$ cat src/rtl/edge_point_extract.sv
// Raster edge detector: tags edge pixels with their (col,row) and queues them in a point FIFO.
// Define EDGE_GRADIENT_EN to switch the edge test from absolute level to horizontal gradient.
module edge_point_extract #(
  parameter int COLS   = 16,
  parameter int ROWS   = 16,
  parameter int THRESH = 128,
  parameter int DEPTH  = 8
) (
  input  logic       clk,
  input  logic       rst,
  input  logic [7:0] pixel_i,
  input  logic       frame_i,
  input  logic       line_i,
  output logic [7:0] point_x_o,
  output logic [7:0] point_y_o,
  output logic       point_valid_o,
  input  logic       point_ready_i,
  output logic       overflow_o,
  output logic       frame_done_o
);

  localparam int             AW      = (DEPTH > 1) ? $clog2(DEPTH) : 1;
  localparam logic [7:0]     COL_MAX = 8'(COLS - 1);
  localparam logic [7:0]     ROW_MAX = 8'(ROWS - 1);
  localparam logic [7:0]     THR     = 8'(THRESH);
  localparam logic [AW:0]    FULL    = (AW + 1)'(DEPTH);
  localparam logic [AW:0]    CNT_ONE = (AW + 1)'(1);
  localparam logic [AW-1:0]  PTR_ONE = AW'(1);

  typedef enum logic {UNSYNC, ACTIVE} state_e;

  state_e      state_q, state_d;
  logic [7:0]  col_q, col_d;
  logic [7:0]  row_q, row_d;
  logic        past_end_q, past_end_d;
  logic        take;
  logic        last_d;
  logic        is_edge;

  // Pixel stage: registered push request and end-of-frame marker; coordinates live in col_q/row_q.
  logic        push_q;
  logic        last_q;
  logic        frame_done_q;
  logic        overflow_q;

  logic [15:0]   mem [DEPTH];
  logic [AW-1:0] wr_ptr_q, rd_ptr_q;
  logic [AW:0]   count_q, count_d;
  logic          pop, push_en;
  logic [15:0]   head;

`ifdef EDGE_GRADIENT_EN
  logic [7:0] prev_q;
  logic [7:0] diff;

  always_comb begin
    diff    = (pixel_i >= prev_q) ? (pixel_i - prev_q) : (prev_q - pixel_i);
    is_edge = !line_i && (diff >= THR);
  end

  always_ff @(posedge clk or posedge rst) begin
    if (rst) prev_q <= 8'd0;
    else     prev_q <= pixel_i;
  end
`else
  assign is_edge = (pixel_i >= THR);
`endif

  // NOTE: every signal assigned here gets a default first so no latch is inferred.
  always_comb begin
    state_d    = state_q;
    col_d      = col_q;
    row_d      = row_q;
    past_end_d = past_end_q;
    take       = 1'b0;
    if (state_q == UNSYNC && frame_i) state_d = ACTIVE;
    if (state_q == ACTIVE || frame_i) begin
      if (frame_i) begin
        col_d      = 8'd0;
        row_d      = 8'd0;
        past_end_d = 1'b0;
        take       = 1'b1;
      end else if (line_i) begin
        col_d = 8'd0;
        if (row_q == ROW_MAX) begin
          past_end_d = 1'b1;
        end else begin
          row_d = row_q + 8'd1;
          take  = 1'b1;
        end
      end else if (col_q != COL_MAX) begin
        col_d = col_q + 8'd1;
        take  = !past_end_q;
      end
    end
    last_d = take && (col_d == COL_MAX) && (row_d == ROW_MAX);
  end

  assign pop     = (count_q != '0) && point_ready_i;
  assign push_en = push_q && ((count_q != FULL) || pop);

  always_comb begin
    count_d = count_q;
    if (push_en && !pop)      count_d = count_q + CNT_ONE;
    else if (!push_en && pop) count_d = count_q - CNT_ONE;
  end

  // NOTE: sequential state uses non-blocking assignments only.
  always_ff @(posedge clk or posedge rst) begin
    if (rst) begin
      state_q      <= UNSYNC;
      col_q        <= 8'd0;
      row_q        <= 8'd0;
      past_end_q   <= 1'b0;
      push_q       <= 1'b0;
      last_q       <= 1'b0;
      frame_done_q <= 1'b0;
      overflow_q   <= 1'b0;
      wr_ptr_q     <= '0;
      rd_ptr_q     <= '0;
      count_q      <= '0;
    end else begin
      state_q      <= state_d;
      col_q        <= col_d;
      row_q        <= row_d;
      past_end_q   <= past_end_d;
      push_q       <= take && is_edge;
      last_q       <= last_d;
      frame_done_q <= last_q;
      if (push_q && (count_q == FULL) && !pop) overflow_q <= 1'b1;
      if (push_en) wr_ptr_q <= wr_ptr_q + PTR_ONE;
      if (pop)     rd_ptr_q <= rd_ptr_q + PTR_ONE;
      count_q      <= count_d;
    end
  end

  // NOTE: FIFO storage is deliberately not reset; the count gates every read of it.
  always_ff @(posedge clk) begin
    if (push_en) mem[wr_ptr_q] <= {col_q, row_q};
  end

  assign head          = mem[rd_ptr_q];
  assign point_valid_o = (count_q != '0);
  assign point_x_o     = point_valid_o ? head[15:8] : 8'd0;
  assign point_y_o     = point_valid_o ? head[7:0]  : 8'd0;
  assign overflow_o    = overflow_q;
  assign frame_done_o  = frame_done_q;

endmodule

$ cat config.mk
export PLATFORM = ihp-sg13g2
export DESIGN_NAME = edge_point_extract
export DESIGN_NICKNAME = d
export VERILOG_FILES = /design/src/rtl/edge_point_extract.sv
export SDC_FILE = /design/constraint.sdc
export NUM_CORES = 1
export LEC_CHECK = 0
export BUFFER_PORTS_ARGS = -buffer_cell sg13g2_buf_2
export CORE_MARGIN = 20
export CORE_UTILIZATION = 48
export CTS_CLUSTER_SIZE = 5
export DETAILED_ROUTE_END_ITERATION = 10
export GPL_TIMING_DRIVEN = 0
export PLACE_DENSITY = 0.69
export REMOVE_ABC_BUFFERS = 1
export SYNTH_ARGS = -nofsm -noshare
export SYNTH_HDL_FRONTEND = slang
export SYNTH_SLANG_ARGS = --single-unit
export TNS_END_PERCENT = 1
$ cat constraint.sdc
create_clock -name clk -period 1.29 [get_ports clk]
set_input_delay 0 -clock clk [delete_from_list [all_inputs] [get_ports clk]]
set_output_delay 0 -clock clk [all_outputs]
set_load 0.005 [all_outputs]
==> impl_metrics.tcl, run 1 <==
set metrics [dict create \
    crit_chain "or3_2 -> o21ai_1 -> buf_2 -> buf_1 -> nand2b_2 -> nor3_2 -> buf_8 -> buf_16 -> mux2_1" \
    wl_metal3_um 11480 \
    ctsRootBufferMaster "buf_8" \
    wirelength_um 27720 \
    crit_path_max_incr_delay_ns 0.20 \
    synth_xor_area_share_pct 1.115 \
    cts_buffer_depth 3 \
    wl_per_cell_um 31.82 \
    p_int_mw 13.81 \
    rsz0062_at_grt "yes" \
    gp_congestion 0.4686 \
    worstSetupPathType "flip-flop to flip-flop" \
    drc 0 \
    p_total_mw 17.23 \
    pwr-share-clk_pct 30.8 \
    critPathArrivalTime_ns 1.59 \
    final_util_pct 63.36 \
    clk-insertion-delay-late_ns 0.37 \
    p_sw_mw 3.419 \
    vias 5407 \
    die-area_mm2 0.04525 \
    syn_area_per_cell_um2 23.87 \
    cts_tree "built" \
    yosys.cell_types.count 35 \
    taps 0 \
    startpoint_type "flip-flop" \
    synth_largest_area_cell "dfrbpq_1" \
    power_density_mw_per_mm2 948.7 \
    n_antenna_cell 0 \
    netlist_top_cells_area "dfrbpq_1 55%, mux2_1 15%, mux4_1 8.5%" \
    wl_metal2_um 14750 \
    dr.pass1.iters 4 \
    outcome "finished, violations left" \
    dp_cells 764 \
    max-vdd-ir-drop_uv 10410 \
    hp-class "input pin to async pin" \
    ys_ff_latch 160 \
    worstRegToRegCells 9 \
    port_buffers 24 \
    grt_pass1_vias 5577 \
    path_clk_slew_ns 0.03 \
    fin_cells 871 \
    synth_compound_area_share_pct 4.003 \
    synthCells 600 \
    period_needed_ns 1.342 \
    htreeDepth 5 \
    leakage_nw 817.0 \
    r2r_slack_ns -0.05 \
    nNetsFinal 886 \
    layout-drive-gt1-share_pct 20.55 \
    grt_use_total_pct 8.027 \
    reg2reg_from "count_q[1]" \
    drtIter0Drc 349 \
    ys_warn_count 1 \
    critical_path_buf_inv_count 4 \
    end_kind "flip-flop" \
    synth_top_area_share_pct 54.74 \
    yosys.area_share.simple_pct 8.274 \
    critPathTopFamily "buffers and inverters" \
    violations "fanout limit, setup timing" \
    cp_slowest_cell "dfrbpq_2" \
    core_mm2 0.02866 \
    critPathMaxFanout 8 \
    skew_ns 0.004650 \
    synth_comb_area_leader "multiplexers" \
    grt_max_degree 17 \
    synth_most_common_cell "dfrbpq_1" \
    timing.final.crit_share_pct 104.0 \
    gr-total-overflow 0 \
    netSwitchingFraction_pct 19.84 \
    grt_pass1_wl_um 40680 \
    die_h_um 212.7 \
    tightest_slew_ns 0.2648 \
    synthMuxAreaShare_pct 25.14 \
    via_per_inst 6.208 \
    drv_fanout 1 \
    rows 44 \
    cts_sinks 160 \
    drv_slew 0 \
    maxCapViolations 0 \
    numCtsBuffers 49 \
    crit_required_ns 1.54 \
    die_w_um 212.7 \
    antenna_found_initial 0 \
    max_slew_margin_pct 89.44 \
    ioPinCount 32 \
    hold_viol 0 \
    setup_ws_ns -0.05204 \
    pwr-share-seq_pct 46.0 \
    setup_tns_ns -1.093 \
    ys.flop_type "dfrbpq_1" \
    max_freq_ghz 0.7451 \
    finalSetupViolCount 34 \
    syn-cell-area_mm2 0.01432 \
    initial_core_util_pct 49.96 \
    p_comb_share_pct 23.2 \
    syn_to_final_growth_pct 26.82 \
    seq_area_frac_synth_pct 54.74 \
    hpwl_um 18160 \
    ant_nets 0 \
    route.metal4.wl_um 1405 \
    yosys-top-cells-count "160 x dfrbpq_1, 118 x mux2_1, 37 x buf_1, 33 x a21oi_1, 32 x mux4_1" \
    timing.rr.end "mem[2][10]" \
]
## cell type report
| type | instances | area (um^2) |
|---|---|---|
| clock buffer | 49 | 1504 |
| fill | 1265 | 10500 |
| inverter | 15 | 83.46 |
| multi-input combinational | 360 | 5601 |
| sequential | 160 | 7853 |
| tie | 128 | 929.0 |
| timing repair buffer | 159 | 2190 |
## worst min-delay path: stages
cell and delay (ns):
buf_2 0.06, inv_1 0.03, buf_1 0.17
## placed cells by master (no fill, tap or decap), drive strengths merged, types with 6 or more instances in the layout
master and instances:
mux4 32, nand4 6, dfrbpq 160, buf 204
nor2b 7, a21oi 33, nand2 31, xnor2 7
o21ai 16, nand2b 22, tiehi 128, inv 15
and3 6, nand3 9, nor3 11, mux2 130
nor2 16
## flip-flops by register name, indices dropped and copies added (netlist names)
signal        flops
col_q             8
count_q           4
frame_done_o      1
last_q            1
mem             128
overflow_o        1
past_end_q        1
push_q            1
rd_ptr_q          3
row_q             8
state_q           1
wr_ptr_q          3
## worst max path at each step
stage,slack [ns],endpoint,startpoint,cells past startpoint
4_1_cts,-0.06,mem[1][0],count_q[0],8
6_report,-0.05,mem[2][10],count_q[1],9
3_5_place_dp,-1.14,mem[0][12],count_q[0],9
3_3_place_gp,-1.43,mem[0][12],count_q[0],5
2_1_floorplan,-0.57,mem[0][0],count_q[0],5
5_1_grt,-0.10,mem[2][10],count_q[1],9
## logic make-up (layout without fill, tap and decap cells)
group           Yosys count  after routing
simple gates            128            128
flops                   160            160
compound gates           59             59
xor+xnor                 11             11
other cells               1            128
mux                     162            162
buf+inv                  79            223
## repair_timing
action,4_1_cts,5_1_grt
hold endpoints to repair,12,0
cloned,0,0
endpoints found under the setup margin,152,152
hold buffers,4,0
pin swaps,12,16
resized for setup,105,47
setup buffers,44,19
## power by group through the flow
stage | sequential, mW | clock [mW] | combinational (mW)
floorplan | 8.13 | 0 | 2.33
global placement | 8.35 | 0 | 2.76
detailed placement | 7.85 | 0 | 3.32
CTS | 7.91 | 5.34 | 3.78
global route | 7.97 | 5.59 | 4.18
finish | 7.92 | 5.31 | 4.00
## per-layer routing
metal   part of all wire, %  up-vias  GRT usage, %
Metal1                    -     2719             -
Metal2                   53     2490         20.38
Metal3                   41      191         12.30
Metal4                  5.1        7        0.4044
Metal5                 0.28        -             0
## through the flow
stage | hold WS [ns] | area, um^2 | worst slack [ns]
2_1_floorplan | 0.05575 | 14370 | -0.5673
3_3_place_gp | 0.1551 | 14580 | -1.428
3_5_place_dp | 0.1512 | 15140 | -1.141
4_1_cts | 0.02688 | 17740 | -0.05683
5_1_grt | 0.02749 | 18160 | -0.1049
6_report | 0.03481 | 18160 | -0.05204
No activity file was read; power rests on OpenSTA's default activity.
==> run 2: changes to the inputs <==
--- a/config.mk
+++ b/config.mk
@@ -6,7 +6,6 @@
 export NUM_CORES = 1
 export LEC_CHECK = 0
 export BUFFER_PORTS_ARGS = -buffer_cell sg13g2_buf_2
-export CORE_MARGIN = 20
 export CORE_UTILIZATION = 48
 export CTS_CLUSTER_SIZE = 5
 export DETAILED_ROUTE_END_ITERATION = 10
==> run 2 against run 1 <==
Effect of this change:
- hold slack gained 0.016 ns
- utilization shrank 2.2 points
- sequential share of layout area grew 0.58 points
- die area shrank 4.6%
- clock power is essentially flat
- the run still ends with fanout limit, setup timing unresolved
- critical path depth shrank 1
- register-to-register slack gained 0.04 ns
- sequential power shrank 0.9%
- critical endpoint is now mem[6][10]
- clock skew grew 0.00073 ns
- cell area shrank 1.3%
==> impl_metrics.tcl, run 2 (synthesized netlist as in run 1, its figures left out) <==
set metrics [dict create \
    dp_cells 764 \
    wirelength_um 26020 \
    initial_core_util_pct 48.85 \
    finalSetupViolCount 10 \
    critical_path_buf_inv_count 3 \
    path_clk_slew_ns 0.03 \
    setup_ws_ns -0.01421 \
    vias 5284 \
    via_per_inst 6.180 \
    drtIter0Drc 319 \
    drv_fanout 1 \
    skew_ns 0.005376 \
    rsz0062_at_grt "yes" \
    gr-total-overflow 0 \
    layout-drive-gt1-share_pct 19.53 \
    ctsRootBufferMaster "buf_8" \
    cts_sinks 160 \
    hold_viol 0 \
    port_buffers 24 \
    syn_to_final_growth_pct 25.18 \
    crit_required_ns 1.53 \
    grt_max_degree 17 \
    p_int_mw 13.75 \
    grt_pass1_vias 5520 \
    pwr-share-clk_pct 31.1 \
    hp-class "input pin to flip-flop" \
    cp_slowest_cell "or3_2" \
    critPathMaxFanout 8 \
    max_freq_ghz 0.7667 \
    die-area_mm2 0.04315 \
    timing.final.crit_share_pct 101.1 \
    grt_use_total_pct 8.180 \
    period_needed_ns 1.304 \
    critPathArrivalTime_ns 1.55 \
    outcome "finished, violations left" \
    worstSetupPathType "flip-flop to flip-flop" \
    critPathTopFamily "buffers and inverters" \
    die_w_um 207.7 \
    p_total_mw 17.06 \
    n_antenna_cell 0 \
    regMostFlops "mem" \
    drv_slew 0 \
    dr.pass1.iters 4 \
    htreeDepth 5 \
    drc 0 \
    leakage_nw 867.0 \
    fin_cells 855 \
    violations "fanout limit, setup timing" \
    core_mm2 0.02931 \
    p_comb_share_pct 22.9 \
    pwr-share-seq_pct 46.0 \
    startpoint_type "flip-flop" \
    ioPinCount 32 \
    postPlaceCellArea_mm2 0.01514 \
    taps 0 \
    cts_tree "built" \
    power_density_mw_per_mm2 952.0 \
    route.metal4.wl_um 807 \
    tightest_slew_ns 0.2578 \
    rows 45 \
    max_slew_margin_pct 89.72 \
    grt_pass1_wl_um 39650 \
    crit_path_max_incr_delay_ns 0.20 \
    ant_nets 0 \
    max-vdd-ir-drop_uv 13340 \
    clk-insertion-delay-late_ns 0.37 \
    end_kind "flip-flop" \
    gp_congestion 0.4499 \
    crit_chain "or3_2 -> o21ai_1 -> buf_2 -> nor2_2 -> nand3_1 -> buf_4 -> buf_16 -> mux2_1" \
    die_h_um 207.7 \
    wl_metal2_um 14210 \
    reg_top3 "mem x128, col_q x8, row_q x8" \
    hpwl_um 18240 \
    netSwitchingFraction_pct 19.41 \
    design_area_mm2 0.01792 \
    cts_buffer_depth 3 \
    wl_metal3_um 11000 \
    layout.cells.most_common "dfrbpq_1" \
    final_cell_mix "151 x dfrbpq_1, 128 x tiehi, 118 x mux2_1, 59 x buf_8, 58 x buf_1" \
    final_util_pct 61.15 \
    nNetsFinal 870 \
    numCtsBuffers 49 \
    antenna_found_initial 0 \
    p_sw_mw 3.312 \
    largest_reg_flops 128 \
    wl_per_cell_um 30.43 \
    maxCapViolations 0 \
]
[run 2: cell count changes in the layout (fill, tap and decap cells not counted), moves of 2 or more]
cell           delta
buf_8             +8
buf_1             -6
dlygate4sd3_1     +2
buf_2            -13
buf_16            -6
[run 2: path summary, 6_finish.rpt]
check	slack, ns	cells after the start	endpoint	start
worst max-delay path	-0.01	8	mem[6][10]	count_q[1]
worst min-delay path	0.05	4	last_q	frame_i
worst max register to register	-0.01	8	mem[6][10]	count_q[1]
worst min register to register	0.19	0	frame_done_o	last_q
max in group asynchronous	0.31	6	overflow_o	rst
min in group asynchronous	0.38	4	state_q	rst
[run 2: through the flow]
step                      hold slack [ns]  TNS (ns)  setup WS (ns)
final                             0.05123  -0.04470       -0.01421
after global routing              0.05300    -1.092       -0.05306
after CTS                         0.02497   -0.1651       -0.01488
after detailed placement           0.1540    -51.11        -0.7508
after global placement             0.1563   -133.80         -1.441
after floorplan                   0.05575    -45.14        -0.5673
[run 2: per-layer routing]
metal	track usage [%]	up-vias	share of wire (%)
Metal3	12.53	135	42
Metal5	0	-	0.012
Metal1	-	2695	-
Metal4	0.1233	2	3.1
Metal2	20.93	2452	55
[run 2: tightest hold or removal path: stages]
cell and delay [ns]:
buf_2 0.06, buf_1 0.15, o21ai_1 0.12, nor4_1 0.04
[run 2: layout make-up]
class / instances / area (um^2)
Fill cell: 1344 / 11390
Sequential cell: 160 / 7855
Multi-Input combinational cell: 360 / 5592
Timing Repair Buffer: 143 / 1963
Clock buffer: 49 / 1504
Tie cell: 128 / 929.0
Inverter: 15 / 81.65
[run 2: power by group through the flow]
stage | Combinational (mW) | Clock, mW | Sequential, mW
global placement | 2.75 | 0 | 8.35
floorplan | 2.33 | 0 | 8.13
detailed placement | 3.26 | 0 | 7.86
finish | 3.90 | 5.31 | 7.85
global route | 4.10 | 5.60 | 7.90
CTS | 3.62 | 5.35 | 7.88
[run 2: timing repair]
action | CTS | global route
hold endpoints to repair | 14 | 0
gates resized for setup | 96 | 48
setup buffers | 21 | 18
pin swaps | 9 | 15
hold buffers | 6 | 0
setup endpoints to repair | 149 | 123
==> run 3: changes to the inputs <==
--- a/config.mk
+++ b/config.mk
@@ -5,7 +5,7 @@
 export SDC_FILE = /design/constraint.sdc
 export NUM_CORES = 1
 export LEC_CHECK = 0
-export BUFFER_PORTS_ARGS = -buffer_cell sg13g2_buf_2
+export BUFFER_PORTS_ARGS = -buffer_cell sg13g2_buf_1
 export CORE_UTILIZATION = 48
 export CTS_CLUSTER_SIZE = 5
 export DETAILED_ROUTE_END_ITERATION = 10
==> run 3 against run 2 <==
Effect of this change:
- the run still ends with fanout limit, setup timing unresolved
- total power increased by 0.57%
- clock skew rose by 0.0018 ns
- routed wire length shrank 0.25%
- combinational power up 2%
- register-to-register slack is essentially flat
- maximum frequency is 1.1% higher
- sequential share of layout area up 0.14 points
- cell area is 0.35% lower
- critical endpoint is now last_q
==> impl_metrics.tcl, run 3 (synthesized netlist as in run 1, its figures left out) <==
set metrics [dict create \
    numCtsBuffers 49 \
    wirelength_um 25950 \
    die_h_um 207.7 \
    core_mm2 0.02931 \
    postPlaceCellArea_mm2 0.01510 \
    grt_pass1_vias 5444 \
    grt_pass1_wl_um 39560 \
    path_clk_slew_ns 0.03 \
    via_per_inst 6.131 \
    finalSetupViolCount 1 \
    cp_slowest_cell "and4_2" \
    timing.final.crit_share_pct 100.0 \
    drv_slew 0 \
    crit_chain "buf_2 -> and4_2 -> a221oi_1 -> o21ai_1 -> nand4_1 -> nor4_1" \
    fillers 1366 \
    drc 0 \
    regMostFlops "mem" \
    tightest_slew_ns 0.2515 \
    setup_ws_ns -0.0005969 \
    drv_fanout 1 \
    crit_path_max_incr_delay_ns 0.23 \
    hp-class "input pin to flip-flop" \
    reg_top3 "mem x128, col_q x8, row_q x8" \
    clk-insertion-delay-late_ns 0.37 \
    critPathMaxFanout 8 \
    critical_path_buf_inv_count 1 \
    critPathArrivalTime_ns 1.51 \
    ant_nets 0 \
    grt_use_total_pct 8.141 \
    max-vdd-ir-drop_uv 12730 \
    maxCapViolations 0 \
    wl_per_cell_um 30.68 \
    final_util_pct 60.93 \
    critPathTopFamily "simple AND/OR/NAND/NOR gates" \
    rsz0062_at_grt "yes" \
    cts_buffer_depth 3 \
    cts_tree "built" \
    initial_core_util_pct 48.85 \
    violations "fanout limit, setup timing" \
    grt_max_degree 17 \
    ioPinCount 32 \
    dp_slack_ns -0.7231 \
    dr.pass1.iters 5 \
    largest_reg_flops 128 \
    max_freq_ghz 0.7748 \
    worstSetupPathType "flip-flop to flip-flop" \
    gr-total-overflow 0 \
    fin_hold_ws_ns 0.1582 \
    design_area_mm2 0.01786 \
    antenna_found_initial 0 \
    gp_congestion 0.4522 \
    rows 45 \
    die-area_mm2 0.04315 \
    nNetsFinal 861 \
    leakage_nw 865.1 \
    period_needed_ns 1.291 \
    syn_to_final_growth_pct 24.73 \
    final_cell_mix "153 x dfrbpq_1, 128 x tiehi, 118 x mux2_1, 69 x buf_1, 51 x buf_8" \
    die_w_um 207.7 \
    startpoint_type "flip-flop" \
    outcome "finished, violations left" \
    htreeDepth 5 \
    n_antenna_cell 0 \
    top_layer "Metal4" \
    hpwl_um 18250 \
    wl_metal3_um 11010 \
    crit_required_ns 1.51 \
    drtIter0Drc 294 \
    vias 5187 \
    ctsRootBufferMaster "buf_8" \
    max_slew_margin_pct 89.97 \
    cts_sinks 160 \
    wl_metal2_um 14270 \
    port_buffers 24 \
    route.metal4.wl_um 675 \
    end_kind "flip-flop" \
    skew_ns 0.007170 \
    layout-drive-gt1-share_pct 17.61 \
    power_density_mw_per_mm2 960.8 \
    taps 0 \
    layout.cells.most_common "dfrbpq_1" \
    hold_viol 0 \
]
-- run 3: changes by cell type in the layout (fill, tap and decap cells not counted), sizes merged --
cell  previous run  this run
buf            186       177
-- run 3: worst min-delay path: cells and delay by family --
family,cells,cell delay [ns]
buf+inv,2,0.43
simple gates,1,0.06
-- run 3: per-layer routing --
layer	track usage [%]	up-vias
Metal1	-	2665
Metal2	20.84	2418
Metal3	12.43	104
Metal4	0.1747	0
Metal5	0	-
-- run 3: worst paths after layout --
check	startpoint	end	slack [ns]	cells past startpoint
worst max-delay path	col_q[0]	last_q	-0.0006	6
worst min-delay path	pixel_i[7]	push_q	0.16	3
worst max register to register	col_q[0]	last_q	-0.0006	6
worst min register to register	last_q	frame_done_o	0.20	0
max in group asynchronous	rst	overflow_o	0.32	6
min in group asynchronous	rst	state_q	0.37	4
-- run 3: final cells by class --
class,count,area (um^2),share of cell area (%)
Clock buffer,49,1504,8.421
Inverter,15,83.46,0.4673
Multi-Input combinational cell,360,5614,31.43
Sequential cell,160,7851,43.96
Tie cell,128,929.0,5.201
Timing Repair Buffer,134,1880,10.52
-- run 3: per-stage QoR --
step | TNS [ns] | cells | power (mW)
floorplan | -45.14 | 663 | 10.45
global placement | -134.55 | 687 | 11.07
detailed placement | -48.83 | 764 | 11.09
CTS | -0.07330 | 839 | 16.83
global route | -3.029 | 846 | 17.70
finish | -0.0005969 | 846 | 17.16
-- run 3: what timing repair did --
action | in CTS | in global routing
cloned | 0 | 0
pin swaps | 11 | 10
endpoints found under the setup margin | 148 | 138
resized for setup | 99 | 50
endpoints found under the hold margin | 12 | 0
hold buffers | 6 | 0
setup buffers | 23 | 7
-- run 3: where the power goes --
group          internal (mW)  switching, mW  total [mW]
logic                   2.58           1.39        3.97
clock network           3.67           1.62        5.30
registers               7.58          0.317        7.89
total                   13.8           3.33        17.2
